`src/rtl/pixel_draw_arbiter.sv`:
```
// pixel_draw_arbiter: grants one drawing engine at a time and registers its
// pixel stream onto the VGA adapter port (x/y/colour/plot).
// Ports: clk, resetn (async, active low); per-channel req/px_valid/px_last and
// flattened px_x_in/px_y_in/px_c_in; outputs grant/px_ready (one-hot owner),
// x/y/colour/plot (registered pixel), busy (owning), pix_count (burst pixels).
// Optional: define PIXEL_DRAW_ARBITER_COUNT_EN to enable the pix_count counter.
module pixel_draw_arbiter #(
   parameter int NCH = 4,
   parameter int XW  = 9,
   parameter int YW  = 9,
   parameter int CW  = 3,
   parameter int RR  = 1
) (
   input  logic              clk,
   input  logic              resetn,
   input  logic [NCH-1:0]    req,
   input  logic [NCH-1:0]    px_valid,
   input  logic [NCH-1:0]    px_last,
   input  logic [NCH*XW-1:0] px_x_in,
   input  logic [NCH*YW-1:0] px_y_in,
   input  logic [NCH*CW-1:0] px_c_in,
   output logic [NCH-1:0]    grant,
   output logic [NCH-1:0]    px_ready,
   output logic [XW-1:0]     x,
   output logic [YW-1:0]     y,
   output logic [CW-1:0]     colour,
   output logic              plot,
   output logic              busy,
   output logic [15:0]       pix_count
);

   localparam int PW = (NCH > 1) ? $clog2(NCH) : 1;

   typedef enum logic {IDLE, OWN} state_t;

   state_t         state_q, state_d;
   logic [PW-1:0]  ptr_q, ptr_d;
   logic [NCH-1:0] grant_q, grant_d;
   logic [XW-1:0]  x_q, x_d;
   logic [YW-1:0]  y_q, y_d;
   logic [CW-1:0]  c_q, c_d;
   logic           plot_q, plot_d;

   logic [PW-1:0]  win_idx;
   logic           win_found;
   logic [PW-1:0]  g_idx;
   logic [PW-1:0]  g_nxt;
   logic           acc;

   // First requester at or after the start index, wrapping.
   always_comb begin
      int unsigned start;
      int unsigned j;
      start     = (RR != 0) ? int'(ptr_q) : 0;
      win_found = 1'b0;
      win_idx   = '0;
      for (int k = 0; k < NCH; k++) begin
         j = (start + k) % NCH;
         if (!win_found && req[j]) begin
            win_found = 1'b1;
            win_idx   = PW'(j);
         end
      end
   end

   always_comb begin
      g_idx = '0;
      for (int i = 0; i < NCH; i++) begin
         if (grant_q[i]) g_idx = PW'(i);
      end
   end

   assign g_nxt = (int'(g_idx) == NCH - 1) ? '0 : g_idx + PW'(1);

   // grant_q is zero outside OWN, so acc only fires for the owner.
   assign acc = |(px_valid & grant_q);

   always_comb begin
      state_d = state_q;
      ptr_d   = ptr_q;
      grant_d = grant_q;
      unique case (state_q)
         IDLE: begin
            if (win_found) begin
               state_d          = OWN;
               grant_d          = '0;
               grant_d[win_idx] = 1'b1;
            end
         end
         OWN: begin
            // Last pixel or dropped request ends the burst; the pixel
            // offered on that cycle is still accepted.
            if ((acc && px_last[g_idx]) || !req[g_idx]) begin
               state_d = IDLE;
               grant_d = '0;
               ptr_d   = g_nxt;
            end
         end
         default: begin
            state_d = IDLE;
            grant_d = '0;
         end
      endcase
   end

   always_comb begin
      plot_d = acc;
      x_d    = x_q;
      y_d    = y_q;
      c_d    = c_q;
      if (acc) begin
         x_d = px_x_in[int'(g_idx)*XW +: XW];
         y_d = px_y_in[int'(g_idx)*YW +: YW];
         c_d = px_c_in[int'(g_idx)*CW +: CW];
      end
   end

   always_ff @(posedge clk or negedge resetn) begin
      if (!resetn) begin
         state_q <= IDLE;
         ptr_q   <= '0;
         grant_q <= '0;
         x_q     <= '0;
         y_q     <= '0;
         c_q     <= '0;
         plot_q  <= 1'b0;
      end else begin
         state_q <= state_d;
         ptr_q   <= ptr_d;
         grant_q <= grant_d;
         x_q     <= x_d;
         y_q     <= y_d;
         c_q     <= c_d;
         plot_q  <= plot_d;
      end
   end

`ifdef PIXEL_DRAW_ARBITER_COUNT_EN
   logic [15:0] cnt_q, cnt_d;

   always_comb begin
      cnt_d = cnt_q;
      if (state_q == IDLE && win_found) begin
         cnt_d = '0;
      end else if (acc && cnt_q != 16'hFFFF) begin
         cnt_d = cnt_q + 16'd1;
      end
   end

   always_ff @(posedge clk or negedge resetn) begin
      if (!resetn) cnt_q <= '0;
      else         cnt_q <= cnt_d;
   end

   assign pix_count = cnt_q;
`else
   assign pix_count = '0;
`endif

   assign grant    = grant_q;
   assign px_ready = grant_q;
   assign x        = x_q;
   assign y        = y_q;
   assign colour   = c_q;
   assign plot     = plot_q;
   assign busy     = (state_q == OWN);

endmodule

```
`config.mk`:
```
export PLATFORM = ihp-sg13g2
export DESIGN_NAME = pixel_draw_arbiter
export DESIGN_NICKNAME = d
export VERILOG_FILES = /design/src/rtl/pixel_draw_arbiter.sv
export SDC_FILE = /design/constraint.sdc
export NUM_CORES = 1
export LEC_CHECK = 0
export BUFFER_PORTS_ARGS = -buffer_cell sg13g2_buf_2
export CAP_MARGIN = 40
export CORE_ASPECT_RATIO = 0.5
export CORE_UTILIZATION = 35
export DETAILED_ROUTE_END_ITERATION = 8
export PLACE_DENSITY = 0.69
export SYNTH_ARGS = -nofsm -noshare
export SYNTH_HDL_FRONTEND = slang
export SYNTH_SLANG_ARGS = --single-unit
```
`constraint.sdc`:
```
create_clock -name clk -period 1.13 [get_ports clk]
set_input_delay 0.0565 -clock clk [delete_from_list [all_inputs] [get_ports clk]]
set_output_delay 0.0565 -clock clk [all_outputs]
set_load 0.01 [all_outputs]
```
Word-level counts from Yosys, hierarchy flattened
Index checks and enable logic that the tools add are counted.
{"block": "word_totals", "reg_bits": 29}
{"block": "op_classes", "add_sub_neg": 4, "mul": 2, "magnitude_cmp": 7, "eq_ne": 3, "shifts": 3, "n_mux": 32, "bitwise_logic": 2, "reduce_logical": 13}
{"operator": "$shiftx 36x32->9", "count": 1}
{"operator": "$shiftx 36x7->9", "count": 1}
{"operator": "$lt 2x3->1 const B", "count": 6}
{"operator": "$mux 1", "count": 14}
{"operator": "$mux 2", "count": 7}
{"operator": "$bmux 1 s2", "count": 6}
{"operator": "$shiftx 12x5->3", "count": 1}
{"operator": "$mux 4", "count": 2}
{"operator": "$pmux 4 s2", "count": 1}
{"operator": "$mul 2x4->6 const B", "count": 1}
{"operator": "$logic_and 1x1->1", "count": 5}
{"operator": "$add 2x1->2 const B", "count": 2}
{"operator": "$add 2x2->2 const B", "count": 2}
{"operator": "$and 4x4->4", "count": 1}
{"operator": "$logic_not 1->1", "count": 4}
{"operator": "$mul 2x2->4 const B", "count": 1}
{"operator": "$reduce_and 2->1", "count": 2}
{"operator": "$reduce_or 4->1", "count": 1}
{"operator": "$demux 1 s2", "count": 1}
{"operator": "$eq 2x1->1 const B", "count": 1}
{"operator": "$ge 2x1->1 const B", "count": 1}
{"operator": "$ne 2x1->1 const B", "count": 1}
{"operator": "$ne 2x2->1 const B", "count": 1}
{"operator": "$pmux 1 s2", "count": 1}
{"operator": "other kinds (2)", "count": 2}

Longest topological paths before layout
Gate-level depths: netlist of the first run.
{"block": "depth", "word_depth": 18, "ltp_mapped": 7, "ltp_nobuf": 5}

Worst setup path before layout of the first run
No wires, ideal clock.
{"block": "synth_timing", "kind": "flip-flop to flip-flop", "startpoint": "reg grant_q[1], in the netlist grant[1]", "endpoint": "reg ptr_q[1]", "arrival_ns": 1.032, "t_required_ns": 1.008, "path_slack_ns": -0.024, "path_stages_with_launch": 7, "path_buffers": 1, "period_less_slack_ns": 1.154, "path_cell_list": "dfrbpq_1 > buf_8 > mux2_1 > nand3_1 > a21oi_1 > nor4_2 > mux2_1"}
{"block": "synth_via", "elab_chain_cells": 8, "elab_cells_between_ends": 16}
{"item": "from (decl)", "line_no": "38", "rtl": "logic [NCH-1:0] grant_q, grant_d;"}
{"item": "from (signal assigned)", "line_no": "130", "rtl": "grant_q <= grant_d;"}
{"item": "$mux 1", "line_no": "69", "rtl": "if (grant_q[i]) g_idx = PW'(i);"}
{"item": "$mux 2 (2 in series)", "line_no": "69"}
{"item": "$bmux 1 s2", "line_no": "93", "rtl": "if ((acc && px_last[g_idx]) || !req[g_idx]) begin"}
{"item": "$mux 1 (implied by the code)", "line_no": "93"}
{"item": "$logic_and 1x1->1 / $logic_not 1->1 (equally long branches)", "line_no": "93"}
{"item": "$logic_or 1x1->1", "line_no": "93"}
{"item": "$reduce_and 2->1 (no line)"}
{"item": "to (signal assigned)", "line_no": "129", "rtl": "ptr_q <= ptr_d;"}
{"item": "to (decl)", "line_no": "37", "rtl": "logic [PW-1:0] ptr_q, ptr_d;"}
Parallel ways exist; a longest one is shown, timed or not. The select of a mux whose other input is x is not followed.
A chain may end at the register's enable or synchronous reset.

Worst setup path in the final report of the first run
{"block": "layout_timing", "startpoint": "reg grant_q[3], in the netlist grant[3]", "endpoint": "reg ptr_q[0]"}
{"block": "layout_via", "elab_chain_cells": 6, "elab_cells_between_ends": 14}
{"item": "$mux 2", "line_no": "69"}
{"item": "$bmux 1 s2", "line_no": "93"}
{"item": "$mux 1 (implied by the code)", "line_no": "93"}
{"item": "$logic_and 1x1->1 / $logic_not 1->1 (equally long branches)", "line_no": "93"}
{"item": "$logic_or 1x1->1", "line_no": "93"}
{"item": "$reduce_and 2->1 (no line)"}
Parallel ways exist; a longest one is shown, timed or not. The select of a mux whose other input is x is not followed.

==> results.md, run 1 <==
- Pins Over Slew Limit: 0
- Share of the synthesized area in the top cell type: 38.9%
- Via Count: 2306
- Kind of critical path: register to register
- Chip height: 107 um
- Run status: finished clean
- Worst-path clk slew: 30 ps
- CP peak stage delay: 210 ps
- I/O Buffers: 128
- Die area: 0.0192 mm2
- Tcrit/Tclk final: 98.7%
- Hold_buf cts: 0
- Syn-to-layout area delta: 44.5%
- Deepest level of the CTS H-tree: 3
- Vias in the first global route: 2387
- Routability cong.: 0.597
- Worst path slowest cell: dfrbpq_1
- Most frequent cells in the layout: 135 x buf_2, 66 x a21oi_1, 48 x nand2_1, 30 x buf_1, 28 x dfrbpq_1
- CP startpoint kind: register
- Total congestion overflow: 0
- Cells after Synth: 267
- Max_cap viols: 0
- Xor-xnor portion of the synthesized cell area: 0%
- Fraction of layout cells with a size suffix above 1: 36.2%
- Worst Setup End Kind: register
- Initial antenna violation count: 0
- Post-DP HPWL: 9200 um
- # setup viols final: 0
- Per-cell routed wire length: 25.7 um
- TritonCTS clock tree: built
- P_leak: 318 nW
- TritonRoute pass-1 iters: 4
- Sw Share: 33.2%
- Largest net degree at the start of global routing: 9
- Global-route wire length before repair: 16300 um
- CTS max path bufs: 2
- Tapcell Cnt: 0
- Design area: 0.00528 mm2
- Drt via density: 5.39
- Placed instance area: 0.00491 mm2
- Largest family of logic cells by synthesized area: compound AO/OA/AOI/OAI gates
- WP buf/inv: 1
- Commonest non-fill, non-tap cell in the layout: buf_2
- Synth cell types: 24
- Antenna-violating nets left: 0
- DR WL Metal3: 4230 um
- Post-Syn Area per Cell: 13.7 um2
- Worst rel slew slack: 89.9%
- Ys Warns: 1
- Final wirelength: 11000 um
- Max-fanout violation count: 0
- # diodes: 0
- Pwr dens: 1160 mW/mm2
- RSZ-0062 raised after global routing: true
- Yosys top cell by area: dfrbpq_1
- Seq pwr share: 37.5%
- Starting density of the core: 37.3%
- Achievable Freq: 0.896 GHz
- Die X: 179 um
- Metal4 WL post-DR: 419 um
- Combinational share of power: 46.8%
- # DRC: 0
- Starting DRT DRC Count: 120
- Worst clock skew: 3.06 ps
- Fin worst setup slack: 14.2 ps
- Sequential cell area fraction in the yosys report: 38.9%
- Hold Path Class: primary input to register
- P_sw: 2.03 mW
- Row Count: 18
- Pre-CTS setup slack: 0.595 ps
- TritonCTS buffer count: 9
- Overall routing resource usage: 7.58%
- Syn Std Cell Area: 0.00365 mm2
- Synth area leaders: dfrbpq_1 39%, a21oi_1 17%, mux2_1 12%, nand2_1 9.7%, buf_1 6.6%
- Post-synthesis sequential element count: 29
- Clk root buf: buf_8
- Maximum vdd drop: 0.0171 V
- Crit path max-delay family: simple AND/OR/NAND/NOR gates
- Setup TNS: 0 ps
- Core area: 0.00980 mm2
- Post-synthesis simple-gate area fraction: 19.3%
- DRT Metal2 WL: 6350 um
- Worst Path Max Fanout: 4
- Tmin final: 1120 ps
- Post-synthesis compound-gate area fraction: 19.8%
- Clk sinks: 29
- Final Util: 53.9%
- Clock share of power: 15.6%
- Least-Margin Pin Slew: 253 ps
- Pwr Total: 6.11 mW
- # IOs: 145
- Final Hold Viols: 0
- Clock Latency Late Sink: 170 ps
- Power Internal: 4.08 mW
- CP Cell Sequence: nand3b_1, and3_1, a21oi_2, nor4_2, buf_1, mux2_1
- Nets: 521
- Mux share of post-synthesis cell area: 12.4%
- WP data arrival: 1160 ps
- Crit path required time: 1180 ps
-- per-stage QoR --
stage               instances  hold WS [ps]
floorplan                 282           154
global placement          409           274
detailed placement        409           279
CTS                       425          97.5
global route              428           106
finish                    428           110
-- area by class of cell --
| class | instances | area, um2 |
|---|---|---|
| tie | 16 | 116 |
| clock inverter | 3 | 16.3 |
| timing repair buffer | 168 | 1550 |
| fill | 577 | 4520 |
| inverter | 7 | 38.1 |
| multi-input combinational | 192 | 1890 |
| clock buffer | 13 | 241 |
| sequential | 29 | 1420 |
-- synthesized netlist by cell type --
library cell	number
nand2_1	49
buf_8	1
buf_1	33
mux2_1	25
buf_2	3
dfrbpq_1	29
inv_1	7
nand3b_1	1
nor2_1	24
and2_1	1
nand2b_1	2
o21ai_1	6
nor4_2	1
a221oi_1	2
a22oi_1	3
or2_1	1
tielo	1
nor2b_1	3
a21oi_1	67
buf_4	1
nand3_1	3
and3_1	1
or3_1	2
nor4_1	1
-- state kept, by name, summed over array words and instances, names as in the netlist --
name	flops
ptr_q	2
plot	1
grant	4
y	9
busy	1
colour	3
x	9
-- what timing repair did --
| item | CTS | global route |
|---|---|---|
| setup buffers | 0 | 3 |
| endpoints found under the setup margin | 3 | 26 |
| gates resized for setup | 1 | 15 |
| pin swaps | 1 | 3 |
-- metal layers --
| metal | vias up | share of wire [%] | global-route usage (%) |
|---|---|---|---|
| Metal5 | - | 0 | 0 |
| Metal4 | 0 | 3.8 | 0.122 |
| Metal3 | 63 | 38 | 10.6 |
| Metal2 | 1033 | 58 | 21.0 |
| Metal1 | 1210 | - | - |
-- logic make-up after synthesis --
group	count (synthesis)
AND/OR/NAND/NOR	89
AO/OA/AOI/OAI	78
buffers and inverters	45
flip-flops	29
multiplexers	25
other	1
-- power groups by stage --
stage / combinational, mW / clock, mW / sequential (mW)
2_1_floorplan: 1.61 / 0 / 2.36
3_3_place_gp: 2.61 / 0 / 2.30
3_5_place_dp: 2.68 / 0 / 2.30
4_1_cts: 2.71 / 0.973 / 2.29
5_1_grt: 3.21 / 1.02 / 2.34
6_report: 2.86 / 0.955 / 2.29
-- worst reg2reg max path: cells and delay by family, from the launching register on --
family	cells	stage delay [ps]
compound gates	1	70
buf+inv	1	130
simple gates	3	420
mux	1	160
flops	1	210
-- final timing paths --
kind	from	to	slack, ps	depth (start not counted)
min in group asynchronous	resetn	y[3]	120	1
worst min register to register	x[3]	x[3]	300	2
worst max register to register	grant[3]	ptr_q[0]	10	6
max in group asynchronous	resetn	y[6]	690	2
worst min-delay path	px_x_in[30]	x[3]	110	3
worst max-delay path	grant[3]	ptr_q[0]	10	6
Note: power is estimated with default switching activity, not from simulation.
==> run 2, diff against run 1 <==
- CELL_PAD_IN_SITES_DETAIL_PLACEMENT: unset -> 0
- CELL_PAD_IN_SITES_GLOBAL_PLACEMENT: unset -> 2
- CORE_UTILIZATION: 35 -> 22
- PLACE_DENSITY: 0.69 -> unset
- PLACE_DENSITY_LB_ADDON: unset -> 0.1
- TNS_END_PERCENT: unset -> 1
==> results.md, run 2 (synthesis results as in run 1) <==
- Run status: finished clean
- TritonCTS clock tree: built
- Vias in the first global route: 2438
- Combinational share of power: 46.9%
- Worst Path Max Fanout: 5
- Initial antenna violation count: 0
- Fin Hold WS: 109 ps
- TritonRoute pass-1 iters: 4
- Design area: 0.00527 mm2
- Antenna-violating nets left: 0
- Die area: 0.0274 mm2
- Final wirelength: 12000 um
- Final Hold Viols: 0
- Least-Margin Pin Slew: 252 ps
- Starting DRT DRC Count: 78
- Clock Latency Late Sink: 170 ps
- Overall routing resource usage: 5.81%
- Crit path required time: 1170 ps
- Die X: 217 um
- Placed instance area: 0.00492 mm2
- Hold Path Origin: px_y_in[35]
- Pwr dens: 1170 mW/mm2
- Tapcell Cnt: 0
- CP startpoint kind: register
- # DRC: 0
- Fin worst setup slack: 77.3 ps
- Commonest non-fill, non-tap cell in the layout: buf_2
- Drt via density: 5.09
- Sw Share: 33.7%
- Largest net degree at the start of global routing: 9
- WP data arrival: 1090 ps
- Starting density of the core: 23.1%
- Worst-path clk slew: 20 ps
- Pwr Total: 6.17 mW
- Syn-to-layout area delta: 44.4%
- Clk sinks: 29
- Chip height: 126 um
- Worst clock skew: 5.04 ps
- Maximum vdd drop: 0.00940 V
- Total congestion overflow: 0
- Max_cap viols: 0
- Core area: 0.0158 mm2
- Achievable Freq: 0.950 GHz
- Row Count: 23
- # fillers: 1099
- Final Util: 33.3%
- # IOs: 145
- Worst Setup End Kind: register
- Critical R2R Launch: grant[1]
- P_leak: 681 nW
- Deepest level of the CTS H-tree: 3
- P_sw: 2.08 mW
- TritonCTS buffer count: 9
- Max-fanout violation count: 0
- Kind of critical path: register to register
- Pre-CTS setup slack: -21.3 ps
- Hold Path Class: primary input to register
- Clock share of power: 15.5%
- # setup viols final: 0
- Routability cong.: 0.580
- Via Count: 2179
- # diodes: 0
- Worst rel slew slack: 90.0%
- Pins Over Slew Limit: 0
- Global-route wire length before repair: 17500 um
- Per-cell routed wire length: 28.1 um
- Worst hold stages: 3
- Fraction of layout cells with a size suffix above 1: 37.9%
- Worst setup path start: grant[1]
- CTS max path bufs: 2
- Worst Reg2Reg Path Length in Cells: 7
- Nets: 521
- Post-DP HPWL: 10300 um
- Hold_buf cts: 0
- RSZ-0062 raised after global routing: true
- Most frequent cells in the layout: 140 x buf_2, 63 x a21oi_1, 48 x nand2_1, 28 x buf_1, 26 x dfrbpq_1
- I/O Buffers: 128
- Clk root buf: buf_8
- Tcrit/Tclk final: 93.2%
- Tmin final: 1050 ps
- Seq pwr share: 37.6%
- Power Internal: 4.08 mW
-- run 2: cell types whose count changed in the layout (fill, tap and decap cells not counted) --
cell | previous run | this run
buf_1 | 30 | 28
dfrbpq_1 | 28 | 26
a21oi_1 | 66 | 63
dfrbpq_2 | 1 | 3
buf_2 | 135 | 140
buf_8 | 13 | 12
buf_4 | 3 | 1
a21oi_2 | 1 | 4
-- run 2: final timing paths --
check / endpoint / slack (ps)
max in group asynchronous: y[8] / 690
min reg2reg: x[1] / 300
max reg2reg: grant[0] / 80
max: grant[0] / 80
min: y[8] / 110
min in group asynchronous: x[5] / 130
-- run 2: worst max-delay path: stages, from the launching register on --
cell	delay, ps
dfrbpq_2	190
mux2_1	140
nand3_1	130
nor2_1	110
nor4_2	50
buf_2	110
buf_2	90
o21ai_1	100
-- run 2: power groups by stage --
stage / clock network (mW) / registers, mW / logic (mW)
5_1_grt: 1.03 / 2.36 / 3.30
2_1_floorplan: 0 / 2.36 / 1.61
3_3_place_gp: 0 / 2.32 / 2.75
6_report: 0.957 / 2.32 / 2.89
4_1_cts: 0.974 / 2.32 / 2.83
3_5_place_dp: 0 / 2.32 / 2.79
-- run 2: final cells by class --
class,instances,area [um2],share of cell area [%]
clock buffer,13,241,4.58
sequential,29,1430,27.0
multi-input combinational,192,1910,36.2
clock inverter,3,16.3,0.310
timing repair buffer,168,1530,29.0
inverter,7,38.1,0.722
tie,16,116,2.20
-- run 2: routing by layer --
layer / up-vias / wire length [um] / global-route usage, %
Metal4: 0 / 72 / 0
Metal2: 959 / 6690 / 14.5
Metal5: - / 0 / 0
Metal1: 1207 / - / -
Metal3: 13 / 5270 / 9.34
-- run 2: per-stage QoR --
step	TNS, ps	instances
floorplan	-37.0	282
global placement	-84.0	410
detailed placement	-115	410
CTS	0	426
global route	-12.1	428
finish	0	428
-- run 2: repair_timing --
| item | 4_1_cts | 5_1_grt |
|---|---|---|
| endpoints found under the hold margin | 0 | 0 |
| setup endpoints to repair | 16 | 26 |
| gates resized for setup | 7 | 14 |
| setup buffers | 0 | 2 |
| cloned | 0 | 0 |
==> run 3, diff against run 2 <==
- REMOVE_ABC_BUFFERS: unset -> 1
- SETUP_SLACK_MARGIN: unset -> 0.1
==> results.md, run 3 (synthesis results as in run 1) <==
- Worst rel slew slack: 89.4%
- Nets: 523
- Vias in the first global route: 2323
- Run status: finished clean
- Routability cong.: 0.531
- I/O Buffers: 128
- Pins Over Slew Limit: 0
- Pwr Total: 6.30 mW
- Worst Hold End: x[5]
- Finished Layout Cells: 426
- Max_cap viols: 0
- # diodes: 0
- Clk sinks: 29
- P_leak: 676 nW
- Syn-to-layout area delta: 46.6%
- Most frequent cells in the layout: 139 x buf_2, 67 x a21oi_1, 48 x nand2_1, 26 x dfrbpq_1, 25 x mux2_1
- Worst clock skew: 1.89 ps
- CP startpoint kind: register
- Fraction of layout cells with a size suffix above 1: 39.0%
- CTS max path bufs: 2
- Final Hold Viols: 0
- Metal4 WL post-DR: 48 um
- R2r setup slk: 100 ps
- Crit path required time: 1180 ps
- Initial antenna violation count: 0
- RSZ-0062 raised after global routing: true
- TritonRoute pass-1 iters: 4
- Via Count: 2175
- Tcrit/Tclk final: 91.1%
- # IOs: 145
- Worst hold stages: 3
- TritonCTS clock tree: built
- Worst-path clk slew: 30 ps
- Worst Path Max Fanout: 6
- Placed cells: 410
- Maximum vdd drop: 0.0106 V
- Die area: 0.0274 mm2
- Die X: 217 um
- Hold Path Origin: px_x_in[32]
- Critical R2R Launch: grant[3]
- Least-Margin Pin Slew: 266 ps
- Total congestion overflow: 0
- Row Count: 23
- DRT Metal2 WL: 6990 um
- Core area: 0.0158 mm2
- Max-fanout violation count: 0
- Worst Reg2Reg Path Length in Cells: 6
- # DRC: 0
- Clk root buf: buf_8
- # setup viols final: 0
- Pwr dens: 1180 mW/mm2
- Hold_buf cts: 0
- DR WL Metal3: 4700 um
- Final wirelength: 11700 um
- Per-cell routed wire length: 27.5 um
- Hold Path Class: primary input to register
- WP data arrival: 1080 ps
- Commonest non-fill, non-tap cell in the layout: buf_2
- FF-to-FF End: ptr_q[1]
- Tmin final: 1030 ps
- Placed instance area: 0.00496 mm2
- Clock Latency Late Sink: 170 ps
- Deepest level of the CTS H-tree: 3
- Post-DP HPWL: 10200 um
- Worst Setup End Kind: register
- Tapcell Cnt: 0
- Chip height: 126 um
- Starting DRT DRC Count: 90
- Achievable Freq: 0.972 GHz
- TritonCTS buffer count: 9
- Design area: 0.00536 mm2
- Overall routing resource usage: 5.63%
- Antenna-violating nets left: 0
- Drt via density: 5.11
- Kind of critical path: register to register
- Global-route wire length before repair: 17100 um
- Starting density of the core: 23.1%
- Largest net degree at the start of global routing: 9
==> run 3: cell count changes in the layout (fill, tap and decap cells not counted), sizes merged <==
| cell | change |
|---|---|
| buf | -2 |
==> run 3: through the flow <==
stage	setup WS, ps	TNS [ps]	utilization (%)	hold slack (ps)
after floorplan	-784	-15500	-	154
after global placement	-21.7	-75.5	31.4	275
after detailed placement	-22.6	-93.8	31.4	283
after CTS	91.4	0	33.6	102
after global routing	22.7	0	33.9	112
final	101	0	33.9	112
==> run 3: repair_timing <==
action | CTS | global route
cloned | 0 | 0
resized for setup | 21 | 4
setup endpoints to repair | 28 | 28
pin swaps | 1 | 1
setup buffers | 2 | 2
==> run 3: worst max path at each step <==
stage	cells after the start	slack, ps	startpoint	end
2_1_floorplan	5	-780	grant[3]	ptr_q[1]
4_1_cts	6	90	grant[3]	ptr_q[1]
3_5_place_dp	6	-20	grant[3]	y[3]
3_3_place_gp	6	-20	grant[3]	colour[0]
6_report	6	100	grant[3]	ptr_q[1]
5_1_grt	8	20	grant[3]	grant[3]
==> run 3: layout make-up <==
cell class                      count  area [um2]
Clock buffer                        9         212
Clock inverter                      3        16.3
Fill cell                        1114       10500
Inverter                            7        38.1
Multi-Input combinational cell    192        1890
Sequential cell                    29        1430
Tie cell                           16         116
Timing Repair Buffer              170        1660
==> run 3: power by group <==
part,switching [mW],internal (mW),total (mW)
Combinational,1.55,1.53,3.09
Sequential,0.198,2.12,2.32
Clock,0.305,0.590,0.896
==> run 3: critical path, cell delays in order (launching register included) <==
cell and delay [ps]:
dfrbpq_2 220, nand3b_1 100, and3_1 120, a21oi_1 70
nor4_2 100, buf_4 140, mux2_1 150
==> run 3: metal layers <==
layer / GRT usage [%] / vias up / part of all wire (%)
Metal1: - / 1209 / -
Metal2: 14.9 / 956 / 60
Metal3: 8.43 / 10 / 40
Metal4: 0 / 0 / 0.41
Metal5: 0 / - / 0
